==> src/rtl/exe_mem_elastic_reg.sv <==
// exe_mem_elastic_reg: elastic EXE->MEM pipeline register with valid/ready
// handshaking, synchronous flush and an optional skid entry.
//
// Build option: define EXE_MEM_REG_SKID_EN to add the skid entry, which makes
// in_ready come straight from a flop (occupancy 0..2). Without it the block
// holds one entry and in_ready is combinational from out_ready (occupancy 0..1).
//
// Ports:
//   clk, rst            clock, asynchronous active-high reset
//   flush               kill all held entries and the current input next edge
//   in_valid/in_ready   upstream handshake (EXE side)
//   pc_in, alu_res_in, val_rm_in, dest_in, mem_w_en_in, mem_r_en_in, wb_en_in
//                       EXE payload
//   out_valid/out_ready downstream handshake (MEM side)
//   pc_out, alu_res_out, val_rm_out, dest_out
//                       head payload
//   mem_w_en_out, mem_r_en_out, wb_en_out
//                       head control bits, forced low when out_valid is low
//   occupancy           number of held entries
module exe_mem_elastic_reg #(
  parameter int unsigned ADDR_W = 32,
  parameter int unsigned DEST_W = 4
) (
  input  logic              clk,
  input  logic              rst,
  input  logic              flush,
  input  logic              in_valid,
  output logic              in_ready,
  input  logic [ADDR_W-1:0] pc_in,
  input  logic [ADDR_W-1:0] alu_res_in,
  input  logic [ADDR_W-1:0] val_rm_in,
  input  logic [DEST_W-1:0] dest_in,
  input  logic              mem_w_en_in,
  input  logic              mem_r_en_in,
  input  logic              wb_en_in,
  output logic              out_valid,
  input  logic              out_ready,
  output logic [ADDR_W-1:0] pc_out,
  output logic [ADDR_W-1:0] alu_res_out,
  output logic [ADDR_W-1:0] val_rm_out,
  output logic [DEST_W-1:0] dest_out,
  output logic              mem_w_en_out,
  output logic              mem_r_en_out,
  output logic              wb_en_out,
  output logic [1:0]        occupancy
);

  typedef struct packed {
    logic [ADDR_W-1:0] pc;
    logic [ADDR_W-1:0] alu_res;
    logic [ADDR_W-1:0] val_rm;
    logic [DEST_W-1:0] dest;
    logic              mem_w_en;
    logic              mem_r_en;
    logic              wb_en;
  } entry_t;

  entry_t in_e;
  entry_t head_q, head_d;
  logic   head_v_q, head_v_d;
  logic   accept, drain;

  // Pack the incoming bundle
  assign in_e.pc       = pc_in;
  assign in_e.alu_res  = alu_res_in;
  assign in_e.val_rm   = val_rm_in;
  assign in_e.dest     = dest_in;
  assign in_e.mem_w_en = mem_w_en_in;
  assign in_e.mem_r_en = mem_r_en_in;
  assign in_e.wb_en    = wb_en_in;

  assign accept = in_valid && in_ready && !flush;
  assign drain  = head_v_q && out_ready;

`ifdef EXE_MEM_REG_SKID_EN
  entry_t skid_q, skid_d;
  logic   skid_v_q, skid_v_d;
  logic   ready_q;

  // Registered ready; it is the inverse of the next skid state, so an
  // accept can only ever land in an empty skid.
  assign in_ready  = ready_q;
  assign occupancy = 2'(head_v_q) + 2'(skid_v_q);

  // Next-state: skid refills the head ahead of any new input
  always_comb begin
    head_d   = head_q;
    head_v_d = head_v_q;
    skid_d   = skid_q;
    skid_v_d = skid_v_q;
    if (flush) begin
      head_v_d = 1'b0;
      skid_v_d = 1'b0;
    end else if (!head_v_q || drain) begin
      if (skid_v_q) begin
        head_d   = skid_q;
        head_v_d = 1'b1;
        skid_v_d = 1'b0;
      end else begin
        head_v_d = accept;
        if (accept) head_d = in_e;
      end
    end else if (accept) begin
      skid_d   = in_e;
      skid_v_d = 1'b1;
    end
  end

  // State registers
  always_ff @(posedge clk or posedge rst) begin
    if (rst) begin
      head_q   <= '0;
      head_v_q <= 1'b0;
      skid_q   <= '0;
      skid_v_q <= 1'b0;
      ready_q  <= 1'b0;
    end else begin
      head_q   <= head_d;
      head_v_q <= head_v_d;
      skid_q   <= skid_d;
      skid_v_q <= skid_v_d;
      ready_q  <= !skid_v_d;
    end
  end
`else
  // Single entry: ready whenever the head is empty or leaving this cycle
  assign in_ready  = !rst && (!head_v_q || out_ready);
  assign occupancy = {1'b0, head_v_q};

  // Next-state for the head entry
  always_comb begin
    head_d   = head_q;
    head_v_d = head_v_q;
    if (flush) begin
      head_v_d = 1'b0;
    end else if (!head_v_q || drain) begin
      head_v_d = accept;
      if (accept) head_d = in_e;
    end
  end

  // State registers
  always_ff @(posedge clk or posedge rst) begin
    if (rst) begin
      head_q   <= '0;
      head_v_q <= 1'b0;
    end else begin
      head_q   <= head_d;
      head_v_q <= head_v_d;
    end
  end
`endif

  // Head drives the MEM side; control bits never assert on a bubble
  assign out_valid    = head_v_q;
  assign pc_out       = head_q.pc;
  assign alu_res_out  = head_q.alu_res;
  assign val_rm_out   = head_q.val_rm;
  assign dest_out     = head_q.dest;
  assign mem_w_en_out = head_q.mem_w_en & head_v_q;
  assign mem_r_en_out = head_q.mem_r_en & head_v_q;
  assign wb_en_out    = head_q.wb_en & head_v_q;

endmodule

==> config.mk <==
export PLATFORM = asap7
export DESIGN_NAME = exe_mem_elastic_reg
export DESIGN_NICKNAME = d
export VERILOG_FILES = /design/src/rtl/exe_mem_elastic_reg.sv
export SDC_FILE = /design/constraint.sdc
export NUM_CORES = 1
export LEC_CHECK = 0
export BUFFER_PORTS_ARGS = -buffer_cell BUFx4_ASAP7_75t_R
export CORE_MARGIN = 1
export CORE_UTILIZATION = 45
export CORNER = TC
export DETAILED_ROUTE_END_ITERATION = 8
export PLACE_DENSITY = 0.81
export SYNTH_ARGS = -nofsm -noshare
export SYNTH_HDL_FRONTEND = slang
export SYNTH_SLANG_ARGS = --single-unit
==> constraint.sdc <==
# times in ps, capacitances in fF
create_clock -name clk -period 730 [get_ports clk]
set_input_delay 146 -clock clk [delete_from_list [all_inputs] [get_ports clk]]
set_output_delay 146 -clock clk [all_outputs]
set_load 5 [all_outputs]
==> out/qor.yml, run 1 <==
status: "complete, no violations"
pin_count: 215
die_w_um: 15.3
cap_violations: 0
synth_top_cell_by_area: "DFFASRHQNx1"
min_path_type: "flip-flop to flip-flop"
gp_congestion: 0.578
grt_max_degree: 105
critPathRequiredTime_ps: 584
cts_inserted_buffers: 9
grt_usage_pct: 9.60
final_common_cell: "BUFx4"
post-route-min-period_ps: 444
cts_tree: "built"
irDropWorstVdd_mv: 1.23
startpoint: "rst"
ys_seq_area_share_pct: 49.5
ant_nets: 0
grt_pass1_wl_um: 2840
antenna_cells: 0
area_delta_synth_final_pct: 24.3
rr_worst_depth: 4
ys_types: 15
grt-ovfl-total: 0
cpMostUsedCell: "BUFx4"
rows: 48
io_buffers: 213
hold_slack_ps: 70.2
timing.critical_path.buf_inv: 3
critPathSlowestCell: "BUFx4"
slew_headroom_pct: 22.5
path_clk_slew_ps: 31
avgSynthCellArea_um2: 0.136
first_pass_iters: 4
design.die.area_um2: 234
wl_um: 1830
wl_per_cell_um: 2.13
yosys_warnings: 1
coreArea_um2: 171
die_h_um: 15.3
ff2ff_setup_slack_ps: 368
cp_max_fo: 34
max_slew.worst_pin.slew_ps: 248
min_to: "pc_out[25]$_DFFE_PP0P_"
ctsHtreeMaxLevel: 3
synth_cells: 585
clkLatencyLatePin_ps: 65
rsz0062_at_grt: "no"
postCtsSetupBuffers: 0
nets: 869
syn_area_um2: 79.7
hold_viol: 0
worst-setup-path-type: "primary input to primary output"
cts_root_buffer: "BUFx4"
cts_resized: 0
reg2reg_to: "alu_res_out[26]$_DFFE_PP0P_"
drv_slew: 0
holdBufCountCts: 0
r2r_start: "out_valid$_DFFE_PP0P_"
finalClockSkew_ps: 4.06
dr_total_vias: 5932
path_cells: "BUFx4 > INVx3 > AND2x2 > BUFx4"
netlist.area_leader.share_pct: 49.5
worstSetupEndpointType: "primary output"
cts.sinks: 104
cp_data_arrival_time_ps: 298
setup-violations-final: 0
final_cell_mix: "BUFx4, INVx1, DFFASRHQNx1, TIEHIx1"
start_util_pct: 46.5
max_stage_delay_ps: 41
vias_per_cell: 6.88
first_global_vias: 5498
utilization_pct: 57.8
drt_iter0_drc: 256
finalCritPeriodShare_pct: 60.8
critical-path-top-delay-family: "buffers and inverters"
hp-start: "pc_out[25]$_DFFE_PP0P_"
p_per_area_nw_per_um2: 5190
ys_seq_elements: 104
fmax_ghz: 2.25
p_leak_nw: 71.4
holdPathStages: 2
clockBufferDepth: 2
startpoint_type: "primary input"
total_power_uw: 515
tns_ps: 0
drc: 0
detailed_place_hpwl_um: 1270
synthTopCellsByArea: "DFFASRHQNx1, OR5x1, OA21x2, BUFx2, INVx1"
drive_above_1_share_pct: 45.0
-- routing by layer --
layer / global-route usage, % / routed length, µm / vias to the layer above
M7: 0 / 0 / -
M6: 0 / 0 / 0
M5: 3.68 / 103 / 0
M4: 5.32 / 325 / 110
M3: 16.8 / 793 / 566
M2: 22.1 / 612 / 3103
M1: - / - / 2153
-- state kept, by name (all words and copies together) (netlist names) --
signal,cells
alu_res_out,32
pc_out,32
val_rm_out,32
dest_out,4
head_q,3
out_valid,1
-- stage by stage --
step / cell area, µm² / worst slack, ps / std cells
4_1_cts: 99.1 / 285 / 862
3_3_place_gp: 97.3 / 272 / 846
5_1_grt: 99.1 / 281 / 862
3_5_place_dp: 97.3 / 273 / 846
6_report: 99.1 / 286 / 862
2_1_floorplan: 84.2 / 48.9 / 688
-- worst max path at each step --
stage | end | cells past startpoint
4_1_cts | in_ready | 4
3_3_place_gp | alu_res_out[30]$_DFFE_PP0P_ | 5
6_report | in_ready | 4
2_1_floorplan | in_ready | 2
5_1_grt | in_ready | 4
3_5_place_dp | val_rm_out[1]$_DFFE_PP0P_ | 5
-- cells in the mapped netlist --
| library cell | instances |
|---|---|
| OA21x2 | 103 |
| DFFASRHQNx1 | 104 |
| BUFx2 | 143 |
| AND4x2 | 1 |
| AND2x2 | 1 |
| TIELOx1 | 1 |
| BUFx6f | 8 |
| NOR2x1 | 3 |
| AO21x1 | 1 |
| NOR2x2 | 1 |
| OR5x1 | 103 |
| OR2x2 | 1 |
| TIEHIx1 | 1 |
| BUFx3 | 7 |
| INVx1 | 107 |
-- worst reg2reg max path, delay by kind of cell, from the launching register on --
| kind | cells | stage delay (ps) |
|---|---|---|
| compound gates | 1 | 21 |
| buf+inv | 1 | 74 |
| simple gates | 2 | 168 |
| flops | 1 | 94 |
-- area by class of cell --
type,instances,area [µm²]
fillers,863,72.3
well taps,96,2.80
tie cells,105,4.59
flip-flops and latches,104,39.4
clock inverters,3,0.248
multi-input cells,214,23.3
clock buffers,13,1.60
inverters,107,4.72
repair buffers,220,22.4
-- report_power, final --
group | internal [mW] | switching (mW)
logic | 0.0980 | 0.115
clock network | 0.0428 | 0.0559
registers | 0.193 | 0.0100
-- cell families (layout without fill, tap and decap cells) --
logic type,count (synthesis),count (layout),synth area share (%)
AOI/OAI and AO/OA,104,104,13.3
buffers and inverters,265,343,21.2
DFF,104,104,49.5
other,2,105,0.110
and+or+nand+nor,110,110,16.0
Note: power is estimated with default switching activity, not from simulation.
==> run 2, diff against run 1 <==
- ABC_AREA: unset -> 1
- PLACE_DENSITY: 0.81 -> 0.82
- clock period: 730 -> 360 ps (I/O delays scaled with it)
==> run 2 against run 1 <==
Compared with the run above:
- power increased by 110%
- critical path depth fell by 1
- register-to-register slack lost 310 ps
- worst hold slack worse by 43 ps
- sequential power is 100% higher
- highest routed layer unchanged
==> out/qor.yml, run 2 <==
status: "complete, no violations"
ys_seq_elements: 104  # unchanged
fmax_ghz: 3.16
yosys_warnings: 1  # unchanged
cts_inserted_buffers: 9  # unchanged
fill_cells: 1052  # +22%
synth.most_common_cell: "BUFx2"
ctsHtreeMaxLevel: 3  # unchanged
worstSetupEndpointType: "primary output"
irDropWorstVdd_mv: 3.36  # +170%
design.die.area_um2: 272  # +16%
cts_tree: "built"
rsz0062_at_grt: "no"
slew_headroom_pct: 21.4  # -1.1 points
p_leak_nw: 75.0  # +5.0%
nets: 984  # +13%
finalClockSkew_ps: 4.83  # +0.767 ps
drv_slew: 0  # unchanged
critPathSlowestCell: "DFFASRHQNx1"
clkLatencyLatePin_ps: 67  # about the same
wl_um: 1870  # +2.0%
rows: 53  # +10%
wl_m3_um: 870  # +9.7%
post-route-min-period_ps: 316
ys_types: 17  # +2
final_cell_mix: "BUFx4, NOR2x1, INVx1"
die_h_um: 16.5  # +7.8%
cp_data_arrival_time_ps: 244  # -54 ps
grt-ovfl-total: 0  # unchanged
drt_iter0_drc: 95  # -63%
clockBufferDepth: 2  # unchanged
max_stage_delay_ps: 97  # +56 ps
die_w_um: 16.5  # +7.8%
max_slew.worst_pin.slew_ps: 252  # +3.47 ps
p_per_area_nw_per_um2: 9360  # +80%
ys.flop_type: "DFFASRHQNx1"
setup-violations-final: 0  # unchanged
grt_pass1_wl_um: 2930  # +3.2%
postCtsSetupBuffers: 0  # unchanged
pin_count: 215  # unchanged
path_cells: "INVx3 > AOI21x1 > BUFx4"
drive_above_1_share_pct: 28.4  # -17 points
area_delta_synth_final_pct: 23.2
synthTopCellsByArea: "DFFASRHQNx1, NOR3x1, AOI21x1, NOR2x1, BUFx2"
drc: 0  # unchanged
io_buffers: 213  # unchanged
m2_length_um: 643  # +5.1%
dr_total_vias: 6029  # +1.6%
avgSynthCellArea_um2: 0.139  # +2.3%
holdBufCountCts: 0  # unchanged
synth_top_cell_by_area: "DFFASRHQNx1"
final_common_cell: "BUFx4"
worst-setup-path-type: "flip-flop to primary output"
syn_area_um2: 94.7  # +19%
wl_per_cell_um: 1.90  # -11%
finalCritPeriodShare_pct: 87.8
ys_top_cells_by_count: "BUFx2, NOR2x1, INVx1"
tns_ps: 0  # unchanged
synth_cells: 679  # +16%
min_path_type: "primary input to flip-flop"
gp_congestion: 0.552  # -4.5%
detailed_place_hpwl_um: 1380  # +8.5%
critPathRequiredTime_ps: 288  # -296 ps
coreArea_um2: 207  # +21%
cts_root_buffer: "BUFx4"
first_pass_iters: 3  # -1
start_util_pct: 45.7  # -0.78 points
ys_seq_area_share_pct: 41.7  # -7.8 points
layout_setup_ws_ps: 44.0  # -242 ps
cp_max_fo: 6  # -82%
path_clk_slew_ps: 34  # +3 ps
cap_violations: 0  # unchanged
startpoint_type: "flip-flop"
grt_usage_pct: 8.49  # -1.1 points
ant_nets: 0  # unchanged
vias_per_cell: 6.11  # -11%
dr_wl_m4_um: 238  # -27%
synthArstFlopShare_pct: 100  # unchanged
dp_slack_ps: 69.5  # -203 ps
netlist.area_leader.share_pct: 41.7  # -7.8 points
cts_resized: 0  # unchanged
hold_viol: 0  # unchanged
antenna_cells: 0  # unchanged
cts.sinks: 104  # unchanged
grt_max_degree: 105  # unchanged
hold_slack_ps: 27.5  # -42.7 ps
first_global_vias: 5871  # +6.8%
run 2: critical path: cells and delay by family, from the launching register on:
family | cells | cell delay, ps
compound gates | 1 | 21
buf+inv | 2 | 58
flops | 1 | 97
run 2: per-stage QoR:
stage,util (%),cell area [µm²],power (mW),instances
after global routing,56.3,117,1.13,986
final,56.3,117,1.09,986
after floorplan,-,99.2,0.814,782
after detailed placement,55.5,115,0.923,971
after CTS,56.3,117,1.10,986
after global placement,55.5,115,0.919,971
run 2: logic make-up after synthesis:
| logic type | Yosys count | share of synthesized area (%) |
|---|---|---|
| other | 2 | 0.0924 |
| flip-flops | 104 | 41.7 |
| AND/OR/NAND/NOR | 211 | 27.5 |
| buffers and inverters | 256 | 17.7 |
| AO/OA/AOI/OAI | 106 | 13.1 |
run 2: power by group:
part           internal (mW)  switching, mW  leakage [nW]  total [mW]
Sequential             0.390         0.0192          19.5       0.409
Combinational          0.195          0.305          53.6       0.499
Clock                 0.0569          0.127          1.88       0.183
Total                  0.642          0.451          75.0        1.09
run 2: worst paths after layout:
kind,cells after the start,startpoint,slack [ps],end
max,3,out_valid$_DFFE_PP0P_,44,in_ready
min,3,val_rm_in[26],27,val_rm_out[26]$_DFFE_PP0P_
max reg2reg,5,out_valid$_DFFE_PP0P_,62,val_rm_out[13]$_DFFE_PP0P_
min reg2reg,3,val_rm_out[9]$_DFFE_PP0P_,68,val_rm_out[9]$_DFFE_PP0P_
max in group asynchronous,3,rst,226,val_rm_out[0]$_DFFE_PP0P_
min in group asynchronous,3,rst,46,val_rm_out[30]$_DFFE_PP0P_
run 2: final cells by class:
type | count | area [µm²] | share of cell area [%]
sequential | 104 | 39.4 | 33.8
tie | 105 | 4.59 | 3.94
multi-input combinational | 317 | 38.4 | 32.9
tap | 106 | 3.09 | 2.65
clock buffer | 9 | 0.919 | 0.788
clock inverter | 6 | 0.846 | 0.725
timing repair buffer | 231 | 24.5 | 21.0
inverter | 108 | 4.84 | 4.15
run 2: per-layer routing:
| metal | track usage, % | vias up | part of all wire (%) |
|---|---|---|---|
| M1 | - | 2280 | - |
| M2 | 18.4 | 3216 | 34 |
| M3 | 16.5 | 406 | 47 |
| M4 | 3.84 | 127 | 13 |
| M5 | 3.12 | 0 | 6.3 |
| M6 | 0 | 0 | 0 |
| M7 | 0 | - | 0 |
==> run 3, diff against run 2 <==
- CORE_MARGIN: 1 -> 1.5
==> run 3 against run 2 <==
Compared with the run above:
- register-to-register slack lost 26 ps
- core utilization grew 0.30 points
- first-iteration DRC count shrank 55%
- power grew 1.6%
- critical path depth is the same
- sequential power is essentially flat
- wire length grew 5.7%
- clock power grew 7%
- count of clock-buffer cells in the layout grew 3
- worst hold slack gained 1.2 ps
- via count shrank 0.12%
==> out/qor.yml, run 3 (synthesis results as in run 2) <==
status: "complete, no violations"
max_slew.worst_pin.slew_ps: 219  # -32.2 ps
timing.critical_path.buf_inv: 2  # unchanged
tns_ps: 0  # unchanged
worst-setup-path-type: "flip-flop to primary output"
gr-usage-m3_pct: 14.4  # -2.1 points
cts_root_buffer: "BUFx4"
dpl_cell_area_um2: 115  # unchanged
fill_cells: 1046  # -0.57%
critPathSlowestCell: "DFFASRHQNx1"
start_util_pct: 45.7  # unchanged
pin_count: 215  # unchanged
fin_area_um2: 117  # +0.52%
finalClockSkew_ps: 4.15  # -0.686 ps
coreArea_um2: 207  # unchanged
startpoint_type: "flip-flop"
path_cells: "INVx3 > AOI21x1 > BUFx4"
setup-violations-final: 0  # unchanged
cp_data_arrival_time_ps: 261  # +17 ps
grt_max_degree: 105  # unchanged
global_route.usage.m4_pct: 4.59  # +0.75 points
critical-path-top-delay-family: "flip-flops"
die_h_um: 17.5  # +6.1%
cp_max_fo: 7  # +1
hold_viol: 0  # unchanged
final_cell_mix: "BUFx4, NOR2x1, INVx1"
drt_iter0_drc: 43  # -55%
dr_total_vias: 6022  # -0.12%
design.die.area_um2: 306  # +12%
holdBufCountCts: 0  # unchanged
wl_um: 1980  # +5.7%
nets: 983  # -0.10%
area_delta_synth_final_pct: 23.9
drive_above_1_share_pct: 28.3  # -0.081 points
top_usage_layer: "M2"
grt-ovfl-total: 0  # unchanged
finalCritPeriodShare_pct: 92.4  # +4.7 points
post-route-min-period_ps: 333  # +16.8 ps
cts_inserted_buffers: 9  # unchanged
drv_slew: 0  # unchanged
cap_violations: 0  # unchanged
utilization_pct: 56.6  # +0.30 points
wl_per_cell_um: 2.01  # +5.8%
ctsHtreeMaxLevel: 3  # unchanged
ant_nets: 0  # unchanged
slew_headroom_pct: 31.5  # +10 points
p_per_area_nw_per_um2: 9460  # +1.0%
cts_tree: "built"
cts_resized: 0  # unchanged
min_path_type: "primary input to flip-flop"
clkLatencyLatePin_ps: 66  # about the same
grt_usage_pct: 7.90  # -0.58 points
die_w_um: 17.5  # +6.1%
gp_congestion: 0.530  # -4.1%
cts.sinks: 104  # unchanged
irDropWorstVdd_mv: 2.27  # -32%
first_global_vias: 5786  # -1.4%
grt_pass1_wl_um: 3080  # +5.1%
register_area_um2: 39.4  # unchanged
multi_input_area_um2: 38.4  # unchanged
critPathRequiredTime_ps: 288  # about the same
rows: 53  # unchanged
max_stage_delay_ps: 79  # -18 ps
rsz0062_at_grt: "no"
fmax_ghz: 3.00  # -5.0%
antenna_cells: 0  # unchanged
io_buffers: 213  # unchanged
vias_per_cell: 6.11  # about the same
clockBufferDepth: 2  # unchanged
drc: 0  # unchanged
path_clk_slew_ps: 32  # -2 ps
first_pass_iters: 4  # +1
p_leak_nw: 76.5  # +2.0%
final_common_cell: "BUFx4"
use_m2_pct: 17.2  # -1.2 points
detailed_place_hpwl_um: 1480  # +7.0%
worstSetupEndpointType: "primary output"
## run 3: worst paths after layout
check                                  startpoint                     endpoint  slack, ps  cells after the start
max in group asynchronous                     rst       pc_out[22]$_DFFE_PP0P_        208                      4
setup reg to reg            out_valid$_DFFE_PP0P_  alu_res_out[23]$_DFFE_PP0P_         36                      5
hold / removal                      val_rm_in[28]   val_rm_out[28]$_DFFE_PP0P_         29                      3
setup / recovery            out_valid$_DFFE_PP0P_                     in_ready         27                      3
hold reg to reg            pc_out[17]$_DFFE_PP0P_       pc_out[17]$_DFFE_PP0P_         68                      3
min in group asynchronous                     rst        pc_out[0]$_DFFE_PP0P_         32                      3
## run 3: area by class of cell
class	count	share of cell area, %
inverters	108	4.13
clock inverters	3	0.249
tie cells	105	3.92
flip-flops and latches	104	33.6
multi-input cells	317	32.7
well taps	106	2.64
repair buffers	230	21.4
clock buffers	12	1.26
## run 3: report_power, final
group          total [mW]  internal (mW)  switching, mW
registers           0.409          0.390         0.0193
logic               0.504          0.198          0.306
clock network       0.196         0.0804          0.116
## run 3: metrics by stage
| step | hold WS, ps | std cells | worst slack, ps | power, mW |
|---|---|---|---|---|
| floorplan | 68.1 | 782 | 25.8 | 0.814 |
| global placement | 69.5 | 967 | 78.0 | 0.922 |
| detailed placement | 69.9 | 967 | 75.5 | 0.926 |
| CTS | 26.2 | 982 | 6.28 | 1.12 |
| global route | 22.5 | 985 | 13.0 | 1.15 |
| finish | 28.7 | 985 | 27.2 | 1.11 |
## run 3: what timing repair did
action                                  in CTS  in global routing
setup buffers                                0                  2
endpoints found under the setup margin       0                  1
endpoints found under the hold margin        0                  0
## run 3: tightest hold or removal path, cell delays in order
cell and delay, ps:
BUFx4 22, NOR3x1 12, NOR2x1 9
## run 3: per-layer routing
layer	vias up	wire (µm)
M1	2278	-
M2	3223	697
M3	382	893
M4	137	262
M5	2	123
M6	0	0
M7	-	0
